$ cat src/rtl/axi_lite_bus_arbiter_pkg.sv
// Shared constants for the two-master AXI4-lite arbiter: grant codes, FSM states, response codes.
// Latency: n/a (declarations only).
// Backpressure: n/a (declarations only).
package axi_lite_bus_arbiter_pkg;

    localparam int NUM_ARB_MASTERS = 2;

    // One-hot grant encodings; bit index equals master index
    localparam logic [1:0] GRANT_NONE    = 2'b00;
    localparam logic [1:0] IFU_GRANT     = 2'b01;
    localparam logic [1:0] DATAMEM_GRANT = 2'b10;

    typedef enum logic [2:0] {
        ARB_IDLE    = 3'd0,
        ARB_RD_ADDR = 3'd1,
        ARB_RD_DATA = 3'd2,
        ARB_WR_ADDR = 3'd3,
        ARB_WR_RESP = 3'd4
    } arb_state_t;

    // AXI response codes; the arbiter passes these through untouched
    localparam logic [1:0] AXI_RESP_OKAY   = 2'b00;
    localparam logic [1:0] AXI_RESP_EXSLV  = 2'b01;
    localparam logic [1:0] AXI_RESP_SLVERR = 2'b10;
    localparam logic [1:0] AXI_RESP_DECERR = 2'b11;

endpackage

$ cat src/rtl/axi_lite_arb_pick.sv
// Combinational winner selection between IFU (master 0) and LSU (master 1); YSYX_ARB_ROUND_ROBIN_EN enables alternation on ties.
// Latency: zero cycles, pure combinational.
// Backpressure: none; the caller only samples the result while idle.
module axi_lite_arb_pick
    import axi_lite_bus_arbiter_pkg::*;
(
    input  logic [NUM_ARB_MASTERS-1:0] req,
`ifdef YSYX_ARB_ROUND_ROBIN_EN
    input  logic                       last_owner,
`endif
    output logic [1:0]                 win
);

    // Pick a one-hot winner; ties go to the LSU unless round-robin says the LSU had the bus last
    always_comb begin
        win = GRANT_NONE;
        if (req[1] && req[0]) begin
`ifdef YSYX_ARB_ROUND_ROBIN_EN
            win = last_owner ? IFU_GRANT : DATAMEM_GRANT;
`else
            win = DATAMEM_GRANT;
`endif
        end else if (req[1]) begin
            win = DATAMEM_GRANT;
        end else if (req[0]) begin
            win = IFU_GRANT;
        end
    end

endmodule

$ cat src/rtl/axi_lite_bus_arbiter.sv
// Two-master (IFU, LSU) to one-slave AXI4-lite arbiter holding the grant for one whole transaction; macro YSYX_ARB_ROUND_ROBIN_EN selects round-robin ties.
// Latency: slave sees valid one cycle after the master raises its request; routing is combinational off the registered grant.
// Backpressure: slave ready/valid pass straight to the granted master; the other master sees all ready/valid at 0.
module axi_lite_bus_arbiter
    import axi_lite_bus_arbiter_pkg::*;
#(
    parameter int DATA_WIDTH = 32,
    parameter int RESP_WIDTH = 2,
    parameter int STRB_WIDTH = 4
) (
    input  logic                  clk,
    input  logic                  resetn,
    // master 0: instruction fetch
    input  logic [DATA_WIDTH-1:0] m0_araddr,
    input  logic                  m0_arvalid,
    output logic                  m0_arready,
    output logic [DATA_WIDTH-1:0] m0_rdata,
    output logic [RESP_WIDTH-1:0] m0_rresp,
    output logic                  m0_rvalid,
    input  logic                  m0_rready,
    input  logic [DATA_WIDTH-1:0] m0_awaddr,
    input  logic                  m0_awvalid,
    output logic                  m0_awready,
    input  logic [DATA_WIDTH-1:0] m0_wdata,
    input  logic [STRB_WIDTH-1:0] m0_wstrb,
    input  logic                  m0_wvalid,
    output logic                  m0_wready,
    output logic [RESP_WIDTH-1:0] m0_bresp,
    output logic                  m0_bvalid,
    input  logic                  m0_bready,
    // master 1: load/store unit
    input  logic [DATA_WIDTH-1:0] m1_araddr,
    input  logic                  m1_arvalid,
    output logic                  m1_arready,
    output logic [DATA_WIDTH-1:0] m1_rdata,
    output logic [RESP_WIDTH-1:0] m1_rresp,
    output logic                  m1_rvalid,
    input  logic                  m1_rready,
    input  logic [DATA_WIDTH-1:0] m1_awaddr,
    input  logic                  m1_awvalid,
    output logic                  m1_awready,
    input  logic [DATA_WIDTH-1:0] m1_wdata,
    input  logic [STRB_WIDTH-1:0] m1_wstrb,
    input  logic                  m1_wvalid,
    output logic                  m1_wready,
    output logic [RESP_WIDTH-1:0] m1_bresp,
    output logic                  m1_bvalid,
    input  logic                  m1_bready,
    // shared slave side
    output logic [DATA_WIDTH-1:0] s_araddr,
    output logic                  s_arvalid,
    input  logic                  s_arready,
    input  logic [DATA_WIDTH-1:0] s_rdata,
    input  logic [RESP_WIDTH-1:0] s_rresp,
    input  logic                  s_rvalid,
    output logic                  s_rready,
    output logic [DATA_WIDTH-1:0] s_awaddr,
    output logic                  s_awvalid,
    input  logic                  s_awready,
    output logic [DATA_WIDTH-1:0] s_wdata,
    output logic [STRB_WIDTH-1:0] s_wstrb,
    output logic                  s_wvalid,
    input  logic                  s_wready,
    input  logic [RESP_WIDTH-1:0] s_bresp,
    input  logic                  s_bvalid,
    output logic                  s_bready,
    output logic [1:0]            grant
);

    arb_state_t                    state;
    logic                          aw_done;
    logic                          w_done;
    logic [NUM_ARB_MASTERS-1:0]    req;
    logic [1:0]                    win;
    logic                          win_arvalid;
    logic                          aw_hs;
    logic                          w_hs;
`ifdef YSYX_ARB_ROUND_ROBIN_EN
    logic                          last_owner;
`endif

    // Signals of whichever master currently owns the bus (zero when nobody does)
    logic [DATA_WIDTH-1:0] own_araddr;
    logic                  own_arvalid;
    logic                  own_rready;
    logic [DATA_WIDTH-1:0] own_awaddr;
    logic                  own_awvalid;
    logic [DATA_WIDTH-1:0] own_wdata;
    logic [STRB_WIDTH-1:0] own_wstrb;
    logic                  own_wvalid;
    logic                  own_bready;

    assign req         = {m1_arvalid | m1_awvalid, m0_arvalid | m0_awvalid};
    assign win_arvalid = win[1] ? m1_arvalid : m0_arvalid;
    assign aw_hs       = s_awvalid && s_awready;
    assign w_hs        = s_wvalid && s_wready;

    axi_lite_arb_pick u_pick (
        .req        (req),
`ifdef YSYX_ARB_ROUND_ROBIN_EN
        .last_owner (last_owner),
`endif
        .win        (win)
    );

    // Transaction FSM: grant is captured in IDLE and held until the final response handshake
    always_ff @(posedge clk) begin
        if (!resetn) begin
            state      <= ARB_IDLE;
            grant      <= GRANT_NONE;
            aw_done    <= 1'b0;
            w_done     <= 1'b0;
`ifdef YSYX_ARB_ROUND_ROBIN_EN
            last_owner <= 1'b0;
`endif
        end else begin
            case (state)
                ARB_IDLE: begin
                    if (win != GRANT_NONE) begin
                        grant   <= win;
                        aw_done <= 1'b0;
                        w_done  <= 1'b0;
                        // a master asking for both gets its read serviced first
                        state   <= win_arvalid ? ARB_RD_ADDR : ARB_WR_ADDR;
                    end
                end
                ARB_RD_ADDR: begin
                    if (s_arvalid && s_arready) begin
                        state <= ARB_RD_DATA;
                    end
                end
                ARB_RD_DATA: begin
                    if (s_rvalid && s_rready) begin
                        grant <= GRANT_NONE;
                        state <= ARB_IDLE;
`ifdef YSYX_ARB_ROUND_ROBIN_EN
                        last_owner <= grant[1];
`endif
                    end
                end
                ARB_WR_ADDR: begin
                    if (aw_hs) begin
                        aw_done <= 1'b1;
                    end
                    if (w_hs) begin
                        w_done <= 1'b1;
                    end
                    if ((aw_done || aw_hs) && (w_done || w_hs)) begin
                        state <= ARB_WR_RESP;
                    end
                end
                ARB_WR_RESP: begin
                    if (s_bvalid && s_bready) begin
                        grant   <= GRANT_NONE;
                        aw_done <= 1'b0;
                        w_done  <= 1'b0;
                        state   <= ARB_IDLE;
`ifdef YSYX_ARB_ROUND_ROBIN_EN
                        last_owner <= grant[1];
`endif
                    end
                end
                default: begin
                    state <= ARB_IDLE;
                    grant <= GRANT_NONE;
                end
            endcase
        end
    end

    // Select the owning master's request-side signals from the registered grant
    always_comb begin
        own_araddr  = '0;
        own_arvalid = 1'b0;
        own_rready  = 1'b0;
        own_awaddr  = '0;
        own_awvalid = 1'b0;
        own_wdata   = '0;
        own_wstrb   = '0;
        own_wvalid  = 1'b0;
        own_bready  = 1'b0;
        if (grant == DATAMEM_GRANT) begin
            own_araddr  = m1_araddr;
            own_arvalid = m1_arvalid;
            own_rready  = m1_rready;
            own_awaddr  = m1_awaddr;
            own_awvalid = m1_awvalid;
            own_wdata   = m1_wdata;
            own_wstrb   = m1_wstrb;
            own_wvalid  = m1_wvalid;
            own_bready  = m1_bready;
        end else if (grant == IFU_GRANT) begin
            own_araddr  = m0_araddr;
            own_arvalid = m0_arvalid;
            own_rready  = m0_rready;
            own_awaddr  = m0_awaddr;
            own_awvalid = m0_awvalid;
            own_wdata   = m0_wdata;
            own_wstrb   = m0_wstrb;
            own_wvalid  = m0_wvalid;
            own_bready  = m0_bready;
        end
    end

    // Drive the slave; each handshake signal is only live in the phase that owns it
    always_comb begin
        s_araddr  = own_araddr;
        s_awaddr  = own_awaddr;
        s_wdata   = own_wdata;
        s_wstrb   = own_wstrb;
        s_arvalid = (state == ARB_RD_ADDR) && own_arvalid;
        s_rready  = (state == ARB_RD_DATA) && own_rready;
        // once AW or W has handshaken its valid is hidden so the slave never sees it twice
        s_awvalid = (state == ARB_WR_ADDR) && !aw_done && own_awvalid;
        s_wvalid  = (state == ARB_WR_ADDR) && !w_done && own_wvalid;
        s_bready  = (state == ARB_WR_RESP) && own_bready;
    end

    // Return slave responses to the owning master only; the other master sees zeros
    always_comb begin
        m0_arready = grant[0] && (state == ARB_RD_ADDR) && s_arready;
        m0_rvalid  = grant[0] && (state == ARB_RD_DATA) && s_rvalid;
        m0_rdata   = grant[0] ? s_rdata : '0;
        m0_rresp   = grant[0] ? s_rresp : '0;
        m0_awready = grant[0] && (state == ARB_WR_ADDR) && !aw_done && s_awready;
        m0_wready  = grant[0] && (state == ARB_WR_ADDR) && !w_done && s_wready;
        m0_bvalid  = grant[0] && (state == ARB_WR_RESP) && s_bvalid;
        m0_bresp   = grant[0] ? s_bresp : '0;

        m1_arready = grant[1] && (state == ARB_RD_ADDR) && s_arready;
        m1_rvalid  = grant[1] && (state == ARB_RD_DATA) && s_rvalid;
        m1_rdata   = grant[1] ? s_rdata : '0;
        m1_rresp   = grant[1] ? s_rresp : '0;
        m1_awready = grant[1] && (state == ARB_WR_ADDR) && !aw_done && s_awready;
        m1_wready  = grant[1] && (state == ARB_WR_ADDR) && !w_done && s_wready;
        m1_bvalid  = grant[1] && (state == ARB_WR_RESP) && s_bvalid;
        m1_bresp   = grant[1] ? s_bresp : '0;
    end

endmodule

$ cat config.mk
export PLATFORM = asap7
export DESIGN_NAME = axi_lite_bus_arbiter
export DESIGN_NICKNAME = d
export VERILOG_FILES = /design/src/rtl/axi_lite_bus_arbiter_pkg.sv /design/src/rtl/axi_lite_arb_pick.sv /design/src/rtl/axi_lite_bus_arbiter.sv
export SDC_FILE = /design/constraint.sdc
export NUM_CORES = 1
export LEC_CHECK = 0
export ABC_CLOCK_PERIOD_IN_PS = 212
export BUFFER_PORTS_ARGS = -buffer_cell BUFx4_ASAP7_75t_R
export CAP_MARGIN = 20
export CELL_PAD_IN_SITES_DETAIL_PLACEMENT = 1
export CELL_PAD_IN_SITES_GLOBAL_PLACEMENT = 1
export CORE_MARGIN = 2
export CORE_UTILIZATION = 17
export CORNER = BC
export CTS_CLUSTER_DIAMETER = 25
export CTS_CLUSTER_SIZE = 40
export DETAILED_ROUTE_END_ITERATION = 8
export MAX_ROUTING_LAYER = M5
export PLACE_DENSITY = 0.8
export SETUP_SLACK_MARGIN = 5.0
export SYNTH_ARGS = -nofsm -noshare
export SYNTH_HDL_FRONTEND = slang
export SYNTH_SLANG_ARGS = --single-unit
export TNS_END_PERCENT = 1
$ cat constraint.sdc
# times in ps, capacitances in fF
create_clock -name clk -period 212 [get_ports clk]
set_input_delay 21.2 -clock clk [delete_from_list [all_inputs] [get_ports clk]]
set_output_delay 21.2 -clock clk [all_outputs]
set_load 2 [all_outputs]
$ cat asap7_excerpts/config.mk
# Excerpt of asap7/config.mk
# A value set with ?= is a default, which the design's own settings replace.
export DONT_USE_CELLS          = *x1p*_ASAP7* *xp*_ASAP7*
export DONT_USE_CELLS          += SDF* ICG*
export MIN_ROUTING_LAYER       ?= M2
export MIN_CLK_ROUTING_LAYER   ?= M4
export MAX_ROUTING_LAYER       ?= M7
$ cat asap7_excerpts/tech.lef
# Excerpt of asap7/lef/asap7_tech_1x_201209.lef
LAYER M1
  TYPE ROUTING ;
  DIRECTION VERTICAL ;
  PITCH 0.036 ;
  WIDTH 0.018 ;
END M1
LAYER M2
  TYPE ROUTING ;
  DIRECTION HORIZONTAL ;
  WIDTH 0.018 ;
  PITCH 0.045 0.036 ;
END M2
LAYER M3
  TYPE ROUTING ;
  DIRECTION VERTICAL ;
  PITCH 0.036 ;
  WIDTH 0.018 ;
END M3
LAYER M4
  TYPE ROUTING ;
  DIRECTION HORIZONTAL ;
  PITCH 0.048 ;
  WIDTH 0.024 ;
END M4
LAYER M5
  TYPE ROUTING ;
  DIRECTION VERTICAL ;
  PITCH 0.048 ;
  WIDTH 0.024 ;
END M5
LAYER M6
  TYPE ROUTING ;
  DIRECTION HORIZONTAL ;
  PITCH 0.064 ;
  WIDTH 0.032 ;
END M6
LAYER M7
  TYPE ROUTING ;
  DIRECTION VERTICAL ;
  PITCH 0.064 ;
  WIDTH 0.032 ;
  TYPE ROUTING ;
  DIRECTION VERTICAL ;
END M7
# Excerpt of asap7/lef/asap7sc7p5t_28_R_1x_220121a.lef
SITE asap7sc7p5t
  CLASS CORE ;
  SIZE 0.054 BY 0.270 ;
END asap7sc7p5t
$ cat asap7_excerpts/setRC.tcl
# Excerpt of asap7/setRC.tcl
# kohm/um and fF/um, for estimates until the routed wires are extracted.
set_layer_rc -layer M2 -resistance 4.62311E-02 -capacitance 1.84542E-01
set_layer_rc -layer M3 -resistance 3.63251E-02 -capacitance 1.53955E-01
set_layer_rc -layer M4 -resistance 2.03083E-02 -capacitance 1.89434E-01
set_layer_rc -layer M5 -resistance 1.93005E-02 -capacitance 1.71593E-01
set_layer_rc -layer M6 -resistance 1.18619E-02 -capacitance 1.76146E-01
set_layer_rc -layer M7 -resistance 1.25311E-02 -capacitance 1.47030E-01
set_wire_rc -signal -resistance 3.23151E-02 -capacitance 1.73323E-01
set_wire_rc -clock -resistance 5.13971E-02 -capacitance 1.44549E-01
$ cat asap7_excerpts/cells.lib
/* An excerpt, not the whole library; the values are those that the flow read. Cells: for some kinds
   of gate, the type with the most total area after synthesis of run 1. Some cells of the worst
   setup path after synthesis of run 1 are included. Delay tables are given for some arcs of that
   path, cut to the rows and columns near its slews and loads. Of an arc's conditions, only those
   that set its delay on the path are kept. The other tables are samples, cut to their first index
   points. Units and nominal conditions, the same in each file, are given once. Other cells,
   attributes and tables are omitted. */
/* asap7/lib/NLDM/asap7sc7p5t_AO_RVT_FF_nldm_211120.lib.gz */
library (asap7sc7p5t_AO_RVT_FF_nldm_211120) {
  delay_model : table_lookup;
  capacitive_load_unit (1,ff);
  leakage_power_unit : "1pW";
  time_unit : "1ps";
  voltage_unit : "1V";
  input_threshold_pct_fall : 50;
  input_threshold_pct_rise : 50;
  nom_temperature : 0;
  nom_voltage : 0.77;
  output_threshold_pct_fall : 50;
  output_threshold_pct_rise : 50;
  slew_lower_threshold_pct_fall : 10;
  slew_lower_threshold_pct_rise : 10;
  slew_upper_threshold_pct_fall : 90;
  slew_upper_threshold_pct_rise : 90;
  operating_conditions (PVT_0P77V_0C) {
    process : 1;
    temperature : 0;
    voltage : 0.77;
  }
  lu_table_template (delay_template_7x7_x1) {
    variable_1 : input_net_transition;
    variable_2 : total_output_net_capacitance;
  }
  power_lut_template (power_template_7x7_x1) {
    variable_1 : input_transition_time;
    variable_2 : total_output_net_capacitance;
  }
  cell (AO21x1_ASAP7_75t_R) {
    area : 0.08748;
    pin (Y) {
      direction : output;
      function : "(A1 * A2) + (B)";
      timing () {
        related_pin : "A2";
        timing_sense : positive_unate;
        timing_type : combinational;
        cell_fall (delay_template_7x7_x1) {
          index_1 ("5, 10, 20");
          index_2 ("0.72, 1.44");
          values ( \
            "13.5205, 15.6911", \
            "14.8948, 17.0571", \
            "17.4909, 19.6835" \
          );
        }
      }
    }
    pin (A1) {
      direction : input;
      capacitance : 0.620008;
    }
    pin (A2) {
      direction : input;
      capacitance : 0.634173;
    }
    pin (B) {
      direction : input;
      capacitance : 0.634463;
    }
  }
  cell (AO22x1_ASAP7_75t_R) {
    area : 0.13122;
    leakage_power () {
      value : 71.8776;
    }
    pin (Y) {
      direction : output;
      function : "(A1 * A2) + (B1 * B2)";
      internal_power () {
        related_pin : "B2";
        when : "(!A1 * !A2 * B1)";
        rise_power (power_template_7x7_x1) {
          index_1 ("5, 10, 20");
          index_2 ("0.72, 1.44");
          values ( \
            "0.130916, 0.136269", \
            "0.126474, 0.131515", \
            "0.122539, 0.12591" \
          );
        }
      }
    }
    pin (A1) {
      direction : input;
      capacitance : 0.415121;
    }
    pin (A2) {
      direction : input;
      capacitance : 0.451093;
    }
    pin (B1) {
      direction : input;
      capacitance : 0.439486;
    }
    pin (B2) {
      direction : input;
      capacitance : 0.466129;
    }
  }
}
/* asap7/lib/NLDM/asap7sc7p5t_INVBUF_RVT_FF_nldm_220122.lib.gz */
library (asap7sc7p5t_INVBUF_RVT_FF_nldm_211120) {
  lu_table_template (delay_template_7x7_x1) {
    variable_1 : input_net_transition;
    variable_2 : total_output_net_capacitance;
  }
  cell (BUFx2_ASAP7_75t_R) {
    area : 0.0729;
    leakage_power () {
      value : 86.9786;
    }
    pin (Y) {
      direction : output;
      function : "A";
    }
    pin (A) {
      direction : input;
      capacitance : 0.577042;
    }
  }
  cell (INVx3_ASAP7_75t_R) {
    area : 0.0729;
    pin (Y) {
      direction : output;
      function : "!A";
      timing () {
        related_pin : "A";
        timing_sense : negative_unate;
        timing_type : combinational;
        cell_fall (delay_template_7x7_x1) {
          index_1 ("40, 80");
          index_2 ("1.44, 2.88");
          values ( \
            "7.5174, 10.3766", \
            "9.16174, 12.9761" \
          );
        }
      }
    }
    pin (A) {
      direction : input;
      capacitance : 1.95945;
    }
  }
}
/* asap7/lib/NLDM/asap7sc7p5t_OA_RVT_FF_nldm_211120.lib.gz */
library (asap7sc7p5t_OA_RVT_FF_nldm_211120) {
  lu_table_template (delay_template_7x7_x1) {
    variable_1 : input_net_transition;
    variable_2 : total_output_net_capacitance;
  }
  cell (OA211x2_ASAP7_75t_R) {
    area : 0.11664;
    pin (Y) {
      direction : output;
      function : "(A1 * B * C) + (A2 * B * C)";
      timing () {
        related_pin : "B";
        timing_sense : positive_unate;
        timing_type : combinational;
        when : "(A1 * A2 * C)";
        cell_fall (delay_template_7x7_x1) {
          index_1 ("5, 10");
          index_2 ("1.44, 2.88");
          values ( \
            "25.5709, 28.4498", \
            "27.1545, 30.0301" \
          );
        }
      }
    }
    pin (A1) {
      direction : input;
      capacitance : 0.541166;
    }
    pin (A2) {
      direction : input;
      capacitance : 0.570419;
    }
    pin (B) {
      direction : input;
      capacitance : 0.437017;
    }
    pin (C) {
      direction : input;
      capacitance : 0.447261;
    }
  }
}
/* asap7/lib/NLDM/asap7sc7p5t_SIMPLE_RVT_FF_nldm_211120.lib.gz */
library (asap7sc7p5t_SIMPLE_RVT_FF_nldm_250407) {
  lu_table_template (delay_template_7x7) {
    variable_1 : input_net_transition;
    variable_2 : total_output_net_capacitance;
  }
  cell (AND2x2_ASAP7_75t_R) {
    area : 0.08748;
    cell_leakage_power : 91.3895;
    leakage_power () {
      value : 91.3895;
    }
    pin (Y) {
      direction : output;
      function : "(A * B)";
    }
    pin (A) {
      direction : input;
      capacitance : 0.565527;
    }
    pin (B) {
      direction : input;
      capacitance : 0.577011;
    }
  }
  cell (OR3x1_ASAP7_75t_R) {
    area : 0.08748;
    pin (Y) {
      direction : output;
      function : "(A) + (B) + (C)";
      timing () {
        related_pin : "A";
        timing_sense : positive_unate;
        timing_type : combinational;
        cell_fall (delay_template_7x7) {
          index_1 ("5, 10, 20");
          index_2 ("0.72, 1.44, 2.88");
          values ( \
            "17.9991, 20.5635, 24.8166", \
            "19.2306, 21.7854, 26.045", \
            "22.079, 24.6317, 28.8915" \
          );
        }
      }
    }
    pin (A) {
      direction : input;
      capacitance : 0.653695;
    }
    pin (B) {
      direction : input;
      capacitance : 0.613187;
    }
    pin (C) {
      direction : input;
      capacitance : 0.646268;
    }
  }
  cell (OR4x1_ASAP7_75t_R) {
    area : 0.10206;
    pin (Y) {
      direction : output;
      function : "(A) + (B) + (C) + (D)";
      timing () {
        related_pin : "C";
        timing_sense : positive_unate;
        timing_type : combinational;
        cell_fall (delay_template_7x7) {
          index_1 ("10, 20");
          index_2 ("0.72, 1.44");
          values ( \
            "25.9044, 28.7735", \
            "27.6714, 30.5369" \
          );
        }
      }
    }
    pin (A) {
      direction : input;
      capacitance : 0.65693;
    }
    pin (B) {
      direction : input;
      capacitance : 0.613645;
    }
    pin (C) {
      direction : input;
      capacitance : 0.612334;
    }
    pin (D) {
      direction : input;
      capacitance : 0.630443;
    }
  }
}
/* asap7/lib/NLDM/asap7sc7p5t_SEQ_RVT_FF_nldm_220123.lib */
library (asap7sc7p5t_SEQ_RVT_FF_nldm_220123) {
  lu_table_template (delay_template_7x7) {
    variable_1 : input_net_transition;
    variable_2 : total_output_net_capacitance;
  }
  cell (DFFHQNx1_ASAP7_75t_R) {
    area : 0.2916;
    pin (QN) {
      direction : output;
      function : "IQN";
      timing () {
        related_pin : "CLK";
        timing_sense : non_unate;
        timing_type : rising_edge;
        cell_rise (delay_template_7x7) {
          index_1 ("5, 10");
          index_2 ("5.76, 11.52");
          values ( \
            "51.6495, 67.6078", \
            "53.2093, 69.1807" \
          );
        }
      }
    }
    pin (CLK) {
      direction : input;
      capacitance : 0.52201;
    }
    pin (D) {
      direction : input;
      capacitance : 0.62135;
    }
    ff (IQN,IQNN) {
      clocked_on : "CLK";
      next_state : "!D";
    }
  }
}
* Cells and area after synthesis of run 1, for the excerpt's cell types *
instances and area
  library cell      count  area (um2)
  AO22x1            103    13.516
  AND2x2            75     6.561
  BUFx2             30     2.187
  DFFHQNx1          7      2.041
  OR4x1             4      0.408
  OA211x2           3      0.350
  AO21x1            3      0.262
  OR3x1             2      0.175
  INVx3             2      0.146
  other types (14)  63     5.934
  total             292    31.580

* Worst setup path after synthesis of run 1, arc by arc *
Ideal clock, no wire load.

start of the path
  kind = reg2reg
  launch clock arrival = 0.0 ps

arc by arc
  library cell  timing arc  edges       slew at the input (ps)  output load (fF)  cell delay (ps)  output arrival (ps)
  DFFHQNx1      CLK->QN     rise->rise  0.0                     5.89              50.4             50.4
  INVx3         A->Y        rise->fall  42.7                    2.30              9.4              59.8
  OR4x1         C->Y        fall->fall  12.1                    0.65              26.0             85.8
  OR3x1         A->Y        fall->fall  9.8                     0.87              19.7             105.6
  OA211x2       C->Y        fall->fall  9.3                     3.43              32.2             137.8
  AO21x1        A2->Y       fall->fall  16.2                    0.43              15.6             153.4
  OA211x2       B->Y        fall->fall  7.0                     0.62              24.6             178.0

end of the path
  data arrival time = 178.0 ps
  required time = 201.9 ps
  slack = 23.9 ps

==> metrics.yaml, run 1 <==
worst_ir_drop_vdd_v: 0.00463
r2r_slack_ps: 11
worst-path-max-fanout: 23
synthesis.area_um2: 31.6
antenna_left: 0
fp.dieH_um: 17.6
fillers: 1224
grt_pass1_vias: 5250
grt_first_pass_wirelength_mm: 3.77
cp.required_ps: 191
postLayoutCoreUtil: 0.451
crit_start: "grant[0]"
p_sw_uw: 684
initial_utilization: 0.176
grt_max_degree: 71
r2r-start: "grant[0]"
layout_common_cells: "443 x BUFx4, 84 x AO22x1, 73 x AND2x2"
io_pins: 442
fin_crit_ps: 210
relSlewSlack: 0.832
dr.first_iter.drc_count: 109
maxCapViolations: 0
start_kind: "register"
yosysSeqAreaShare: 0.0646
crit_path_end_kind: "output pin"
cp.arrival_ps: 188
layout-drive-gt1-share: 0.801
vias_per_cell: 6.63
p_seq_frac: 0.055
ys_ff_latch: 7
synth_nets: 545
cts_buffers: 3
dp.cells: 809
remaining_drc_errors: 0
critPathKind: "reg -> out"
final_common_cell: "BUFx4"
grt_usage: 0.134
reg2reg_depth: 8
gp_congestion: 0.718
hold_violations: 0
cts.sinks: 7
root_buffer: "BUFx4"
io_buffer_count: 441
cp-endpoint: "m0_rdata[9]"
finalNetCount: 981
power.internal_mw: 1.04
clockPowerShare: 0.034
grt-ovfl-total: 0
leakage_nw: 58.8
min_path_type: "in -> reg"
rsz0062_at_grt: "yes"
fin_crit_sh: 0.989
postSynthCellCount: 292
dieArea_um2: 311
p_per_area_mw_per_mm2: 21400
timing.rr.end: "state[1]"
hpwl_mm: 2.58
setup_viol: 0
clock_path_buffers: 2
stdcell_count: 825
dpl-instance-area_um2: 77.9
max_slew.worst_pin.slew_ps: 53.9
ys_warn_count: 1
cts_hold_buf: 0
die-width_um: 17.6
fin_area_um2: 80.9
fp-row-count: 49
syn2layout_area_growth_pct: 156
clk_pin_slew_worst_paths_ps: 10
final_max_slew_viol_count: 0
hold_depth: 2
fmax_mhz: 4770
tritoncts: "built"
syn_area_per_cell_um2: 0.108
routed_wl_mm: 2.96
clock_latency_ps: 34
fp.coreArea_um2: 179
synth_cell_types: 23
p_sw_frac: 0.395
h-tree-depth: 1
vias: 5473
status: "finished clean"
post_drt_wl_per_cell_um: 3.59
n_antenna_cell: 0
finalClockSkew_ps: 0.905
drtPass1Iterations: 4
combPwrFrac: 0.911
[cell type report]
type                       count  area [um2]  area share
clock buffer                   4       0.379     0.00469
inverter                      14       0.700     0.00865
multi-input combinational    239        26.8       0.331
sequential                     7        2.07      0.0256
tap                           98        2.86      0.0353
timing repair buffer         463        48.1       0.594
[flip-flops by register name, summed over array words and instances (netlist names)]
signal and flops:
grant 2, state 3, w_done 1, aw_done 1
[synthesized netlist by cell type]
| master | number | share of area |
|---|---|---|
| NAND2x1 | 3 | 0.0083 |
| AO22x1 | 103 | 0.43 |
| OR4x1 | 4 | 0.013 |
| AND4x1 | 9 | 0.029 |
| AOI21x1 | 1 | 0.0037 |
| NOR2x1 | 2 | 0.0055 |
| INVx3 | 2 | 0.0046 |
| OAI21x1 | 2 | 0.0074 |
| OR3x1 | 2 | 0.0055 |
| AND2x2 | 75 | 0.21 |
| BUFx6f | 3 | 0.014 |
| INVx2 | 1 | 0.0018 |
| AND3x1 | 17 | 0.047 |
| AO32x1 | 2 | 0.0074 |
| INVx1 | 11 | 0.015 |
| OA21x2 | 8 | 0.026 |
| AOI221x1 | 1 | 0.0065 |
| AND3x4 | 2 | 0.013 |
| BUFx2 | 30 | 0.069 |
| OA211x2 | 3 | 0.011 |
| DFFHQNx1 | 7 | 0.065 |
| AO21x1 | 3 | 0.0083 |
| AND3x2 | 1 | 0.0032 |
[kinds of logic after synthesis]
| group | count (synthesis) | share of synthesized area |
|---|---|---|
| flops | 7 | 0.0646 |
| compound gates | 123 | 0.498 |
| simple gates | 115 | 0.332 |
| buf+inv | 47 | 0.105 |
[how the worst min path moves through the flow]
stage | start | to | slack [ps]
2_1_floorplan | resetn | state[0] | 21
3_3_place_gp | resetn | state[0] | 44
3_5_place_dp | resetn | state[0] | 44
4_1_cts | resetn | state[2] | 8
5_1_grt | resetn | state[2] | 8
6_report | resetn | state[2] | 8
[layer usage]
| metal | global-route usage | up-vias | routed length, um |
|---|---|---|---|
| M1 | - | 1982 | - |
| M7 | - | - | 0 |
| M5 | 0.0460 | 0 | 231 |
| M2 | 0.173 | 2725 | 883 |
| M4 | 0.120 | 165 | 688 |
| M6 | - | 0 | 0 |
| M3 | 0.175 | 601 | 1160 |
[per-stage QoR]
step / TNS, ps / total power [mW] / hold WS (ps) / worst slack (ps)
final: 0 / 1.73 / 8.02 / 2.31
after global routing: -0.195 / 1.79 / 7.82 / -0.195
after CTS: 0 / 1.68 / 7.76 / 3.06
after detailed placement: 0 / 1.59 / 43.8 / 13.8
after global placement: 0 / 1.57 / 43.5 / 19.5
after floorplan: 0 / 0.824 / 20.7 / 23.9
[power by group through the flow]
| stage | clock, mW | sequential [mW] | combinational (mW) |
|---|---|---|---|
| after floorplan | 0 | 0.0901 | 0.734 |
| after global placement | 0 | 0.0921 | 1.48 |
| after detailed placement | 0 | 0.0936 | 1.49 |
| after CTS | 0.0591 | 0.0947 | 1.52 |
| after global routing | 0.0615 | 0.0954 | 1.63 |
| final | 0.0594 | 0.0943 | 1.57 |
[repair_timing]
item,4_1_cts,5_1_grt
endpoints found under the hold margin,0,0
gates resized for setup,11,37
gates cloned,0,7
pin swaps,0,7
setup buffers,3,2
endpoints found under the setup margin,107,82
[critical path, cell delays in order, from the launching register on]
cell	delay, ps
DFFHQNx1	39
BUFx3	16
INVx3	7
BUFx3	19
BUFx4f	23
AND2x2	22
BUFx4	19
No activity file was read; power rests on OpenSTA's default activity.
==> inputs of run 2 (changes only) <==
CORE_MARGIN = not set   (was 2)
==> run 2 against run 1 <==
  * Clock skew down 0.21 ps
  * Sequential cell count stayed put
  * Routed wire length is 14% lower
  * Maximum frequency fell by 0.70%
  * Critical endpoint is now s_awvalid
  * Die area down 21%
==> metrics.yaml, run 2 (same netlist as run 1, synthesis figures left out) <==
status: "finished clean"
layout-drive-gt1-share: 0.813
hold_depth: 2
hpwl_mm: 2.20
min_path_type: "in -> reg"
gp_congestion: 0.720
relSlewSlack: 0.810
n_antenna_cell: 0
io_pins: 442
wl_m2_um: 822
cts_hold_buf: 0
grt_usage: 0.152
cts_buffers: 3
grt-ovfl-total: 0
crit_chain: "BUFx3, AND2x4, BUFx12f, AO22x2, AND3x1, BUFx4f"
max_slew.worst_pin.slew_ps: 60.8
finalClockSkew_ps: 0.690
cp.required_ps: 191
grt_pass1_vias: 5511
finalPower_mw: 1.75
reg2reg_depth: 8
rsz0062_at_grt: "yes"
crit_path_end_kind: "output pin"
clock_path_buffers: 2
leakage_nw: 60.5
clock_latency_ps: 35
vias_per_cell: 6.53
antenna_left: 0
maxCapViolations: 0
fp.dieH_um: 15.6
tritoncts: "built"
m4_length_um: 446
cts.sinks: 7
fin_area_um2: 82.0
vias: 5393
regMostFlops: "state"
dpl-instance-area_um2: 77.9
final_max_slew_viol_count: 0
syn2layout_area_growth_pct: 160
die-width_um: 15.6
cp.arrival_ps: 190
critPathKind: "reg -> out"
fin_crit_ps: 211
worst_path_max_delay_cell: "DFFHQNx1"
root_buffer: "BUFx4"
routed_wl_mm: 2.55
worst-path-max-fanout: 7
largest_reg_flops: 3
post_drt_wl_per_cell_um: 3.09
fmax_mhz: 4740
io_buffer_count: 441
final_common_cell: "BUFx4"
dr.first_iter.drc_count: 158
worst_ir_drop_vdd_v: 0.00445
initial_utilization: 0.173
layout_common_cells: "418 x BUFx4, 75 x AO22x1, 64 x AND2x2"
fp-row-count: 50
grt_first_pass_wirelength_mm: 3.49
drtPass1Iterations: 3
setup_viol: 0
dieArea_um2: 244
p_per_area_mw_per_mm2: 21400
clk_pin_slew_worst_paths_ps: 10
fp.coreArea_um2: 183
hold_violations: 0
finalNetCount: 980
cpPeakStageDelay_ps: 43
fin_crit_sh: 0.996
h-tree-depth: 1
start_kind: "register"
grt_max_degree: 61
remaining_drc_errors: 0
reg_top3: "state (3), grant (2)"
fillers: 1272
m3_length_mm: 1.07
[run 2: changes by cell type in the layout (fill, tap and decap cells not counted), sizes merged]
| cell | change |
|---|---|
| AND2 | -1 |
[run 2: final timing paths]
kind | startpoint | end | slack (ps)
setup / recovery | grant[1] | s_awvalid | 0.8
hold / removal | resetn | state[2] | 8
setup reg to reg | grant[1] | grant[0] | 5
hold reg to reg | aw_done | aw_done | 59
[run 2: per-stage QoR]
stage	worst slack, ps	TNS, ps	hold slack [ps]	std cells	util
6_report	0.841	0	8.42	826	0.448
5_1_grt	-2.80	-16.6	8.60	826	0.448
4_1_cts	2.00	0	7.36	824	0.439
3_5_place_dp	14.8	0	43.7	810	0.426
3_3_place_gp	19.0	0	43.6	810	0.426
2_1_floorplan	23.9	0	20.7	292	-
[run 2: routing by layer]
metal  global-route usage  share of wire
M2                  0.223           0.32
M3                  0.216           0.42
M4                 0.0876           0.17
M5                 0.0512          0.082
M6                      -              0
M7                      -              0
[run 2: power by group]
| group | internal [mW] | switching, mW |
|---|---|---|
| registers | 0.0734 | 0.0205 |
| clock network | 0.0396 | 0.0206 |
| logic | 0.951 | 0.647 |
| total | 1.06 | 0.688 |
[run 2: area by class of cell]
cell class                 instances  area, um2  share of cell area
timing repair buffer             463       48.6               0.593
multi-input combinational        238       27.3               0.333
tap                              100       2.92              0.0356
sequential                         7       2.07              0.0253
inverter                          14      0.700             0.00854
clock buffer                       4      0.379             0.00463
[run 2: what timing repair did]
| action | in CTS | in global routing |
|---|---|---|
| cloned | 2 | 2 |
| pin swaps | 26 | 25 |
| setup buffers | 8 | 0 |
| endpoints found under the setup margin | 139 | 161 |
| resized for setup | 42 | 53 |
[run 2: worst max-delay path, delay by kind of cell (launching register included)]
| family | cells | cell delay [ps] |
|---|---|---|
| and+or+nand+nor | 2 | 42 |
| buffers and inverters | 3 | 49 |
| AOI/OAI and AO/OA | 1 | 18 |
| DFF | 1 | 43 |
==> inputs of run 3 (changes only) <==
PLACE_DENSITY = not set   (was 0.8)
PLACE_DENSITY_LB_ADDON = 0.2   (was not set)
REMOVE_ABC_BUFFERS = 1   (was not set)
==> run 3 against run 2 <==
  * The run now ends with setup timing unresolved
  * Clock power decreased by 0.7%
  * Register-to-register slack improved by 4 ps
  * Critical endpoint is now s_wdata[28]
  * Sequential cell count unchanged
  * Clock skew increased by 0.73 ps
  * First-iteration DRC count decreased by 29%
  * Worst setup slack got worse by 3.4 ps
  * Utilization decreased by 0.33 points
  * Sequential power decreased by 0.5%
==> metrics.yaml, run 3 (same netlist as run 1, synthesis figures left out) <==
leakage_nw: 59.3
layout-drive-gt1-share: 0.798
setup_viol: 31
r2r_slack_ps: 9
worst_path_max_delay_cell: "DFFHQNx2"
antenna_left: 0
min_path_type: "in -> reg"
timing.final.ws_setup_ps: -2.53
routed_wl_mm: 2.60
p_per_area_mw_per_mm2: 21300
reg2reg_depth: 8
p_seq_frac: 0.054
drtPass1Iterations: 3
cpPeakStageDelay_ps: 45
vias: 5507
fin_crit_sh: 1.01
fin_area_um2: 81.4
worst_ir_drop_vdd_v: 0.00428
groute.layer.m4.usage: 0.0947
power.internal_mw: 1.06
vias_per_cell: 6.64
h-tree-depth: 1
hold_violations: 0
remaining_drc_errors: 0
grt-ovfl-total: 0
cp.arrival_ps: 193
worst-path-max-fanout: 31
fp.coreArea_um2: 183
relSlewSlack: 0.830
finalNetCount: 983
fp-row-count: 50
cpMostUsedCell: "BUFx6f"
grt_pass1_vias: 5356
io_buffer_count: 441
fmax_mhz: 4660
finalSetupTns_ps: -41.1
critPathBufInv: 4
critPathKind: "reg -> out"
status: "finished, violations left"
timing.hold.ws_ps: 8.30
fin_crit_ps: 215
regMostFlops: "state"
grt_first_pass_wirelength_mm: 3.55
clock_latency_ps: 35
die-width_um: 15.6
busiest_layer: "M2"
gp_congestion: 0.730
crit_start: "grant[0]"
crit_chain: "BUFx6f, INVx4, AND2x4, BUFx6f, AO22x1, BUFx4"
initial_utilization: 0.173
timing.rr.end: "state[1]"
dr.first_iter.drc_count: 112
grt_usage: 0.158
layout_common_cells: "435 x BUFx4, 86 x AO22x1, 72 x AND2x2"
cp.required_ps: 191
p_sw_uw: 680
hpwl_mm: 2.28
place_ws_ps: 10.7
cts_hold_buf: 0
reg_top3: "state (3), grant (2)"
io_pins: 442
post_drt_wl_per_cell_um: 3.14
root_buffer: "BUFx4"
finalPower_mw: 1.74
m3_usage: 0.212
clockPowerShare: 0.034
final_max_slew_viol_count: 0
r2r-start: "grant[0]"
largest_reg_flops: 3
clk_pin_slew_worst_paths_ps: 10
clock_path_buffers: 2
finalClockSkew_ps: 1.42
fp.dieH_um: 15.6
grt_max_degree: 38
maxCapViolations: 0
dpl-instance-area_um2: 78.1
crit_path_end_kind: "output pin"
max_slew.worst_pin.slew_ps: 54.5
n_antenna_cell: 0
path_depth: 6
use_m2: 0.233
dieArea_um2: 244
cp_top_family: "buffers and inverters"
p_sw_frac: 0.392
start_kind: "register"
rsz0062_at_grt: "yes"
syn2layout_area_growth_pct: 158
tritoncts: "built"
final_common_cell: "BUFx4"
cts_buffers: 3
combPwrFrac: 0.912
cts.sinks: 7
fillers: 1286
violations: "setup timing"
cp-endpoint: "s_wdata[28]"
run 3: cell types whose count changed in the layout (fill, tap and decap cells not counted), moves of 8 or more:
cell / delta
AND2x2: +8
AND2x4: -8
AO22x1: +11
AO22x2: -11
BUFx4: +17
BUFx4f: -21
run 3: layer usage:
metal	share of wire	wire length, um
M2	0.33	849
M3	0.39	1010
M4	0.18	467
M5	0.11	277
M6	0	0
M7	0	0
run 3: final cells by class:
type                       instances  area (um2)  area share
tap                              100        2.92      0.0358
multi-input combinational        238        26.8       0.329
sequential                         7        2.07      0.0254
timing repair buffer             466        48.5       0.596
inverter                          14       0.714     0.00878
clock buffer                       4       0.379     0.00466
run 3: power groups by stage:
stage                     Clock [mW]  Combinational, mW  Sequential, mW
after floorplan                    0              0.662          0.0954
after global placement             0               1.48          0.0927
after detailed placement           0               1.49          0.0933
after CTS                     0.0600               1.55          0.0929
after global routing          0.0627               1.64          0.0946
final                         0.0598               1.58          0.0934
run 3: through the flow:
stage / util / std cells
after global routing: 0.445 / 829
after detailed placement: 0.427 / 812
final: 0.445 / 829
after CTS: 0.438 / 828
after floorplan: - / 259
after global placement: 0.427 / 812
run 3: worst register-to-register path, delay by kind of cell, from the launching register on:
| kind | cells | stage delay (ps) |
|---|---|---|
| AO/OA/AOI/OAI | 3 | 75 |
| buffers and inverters | 3 | 42 |
| flip-flops | 1 | 45 |
| AND/OR/NAND/NOR | 2 | 38 |
run 3: worst min path at each step:
stage               startpoint        to  slack (ps)  cells past startpoint
floorplan               resetn  state[0]          21                      1
global placement        resetn  state[0]          44                      2
detailed placement      resetn  state[0]          44                      2
CTS                     resetn  state[0]           8                      2
global route            resetn  state[0]           8                      2
finish                  resetn  state[0]           8                      2
run 3: timing repair:
item	in CTS	in global routing
gates cloned	2	1
setup buffers	10	0
resized for setup	15	42
endpoints found under the setup margin	107	146
pin swaps	0	11
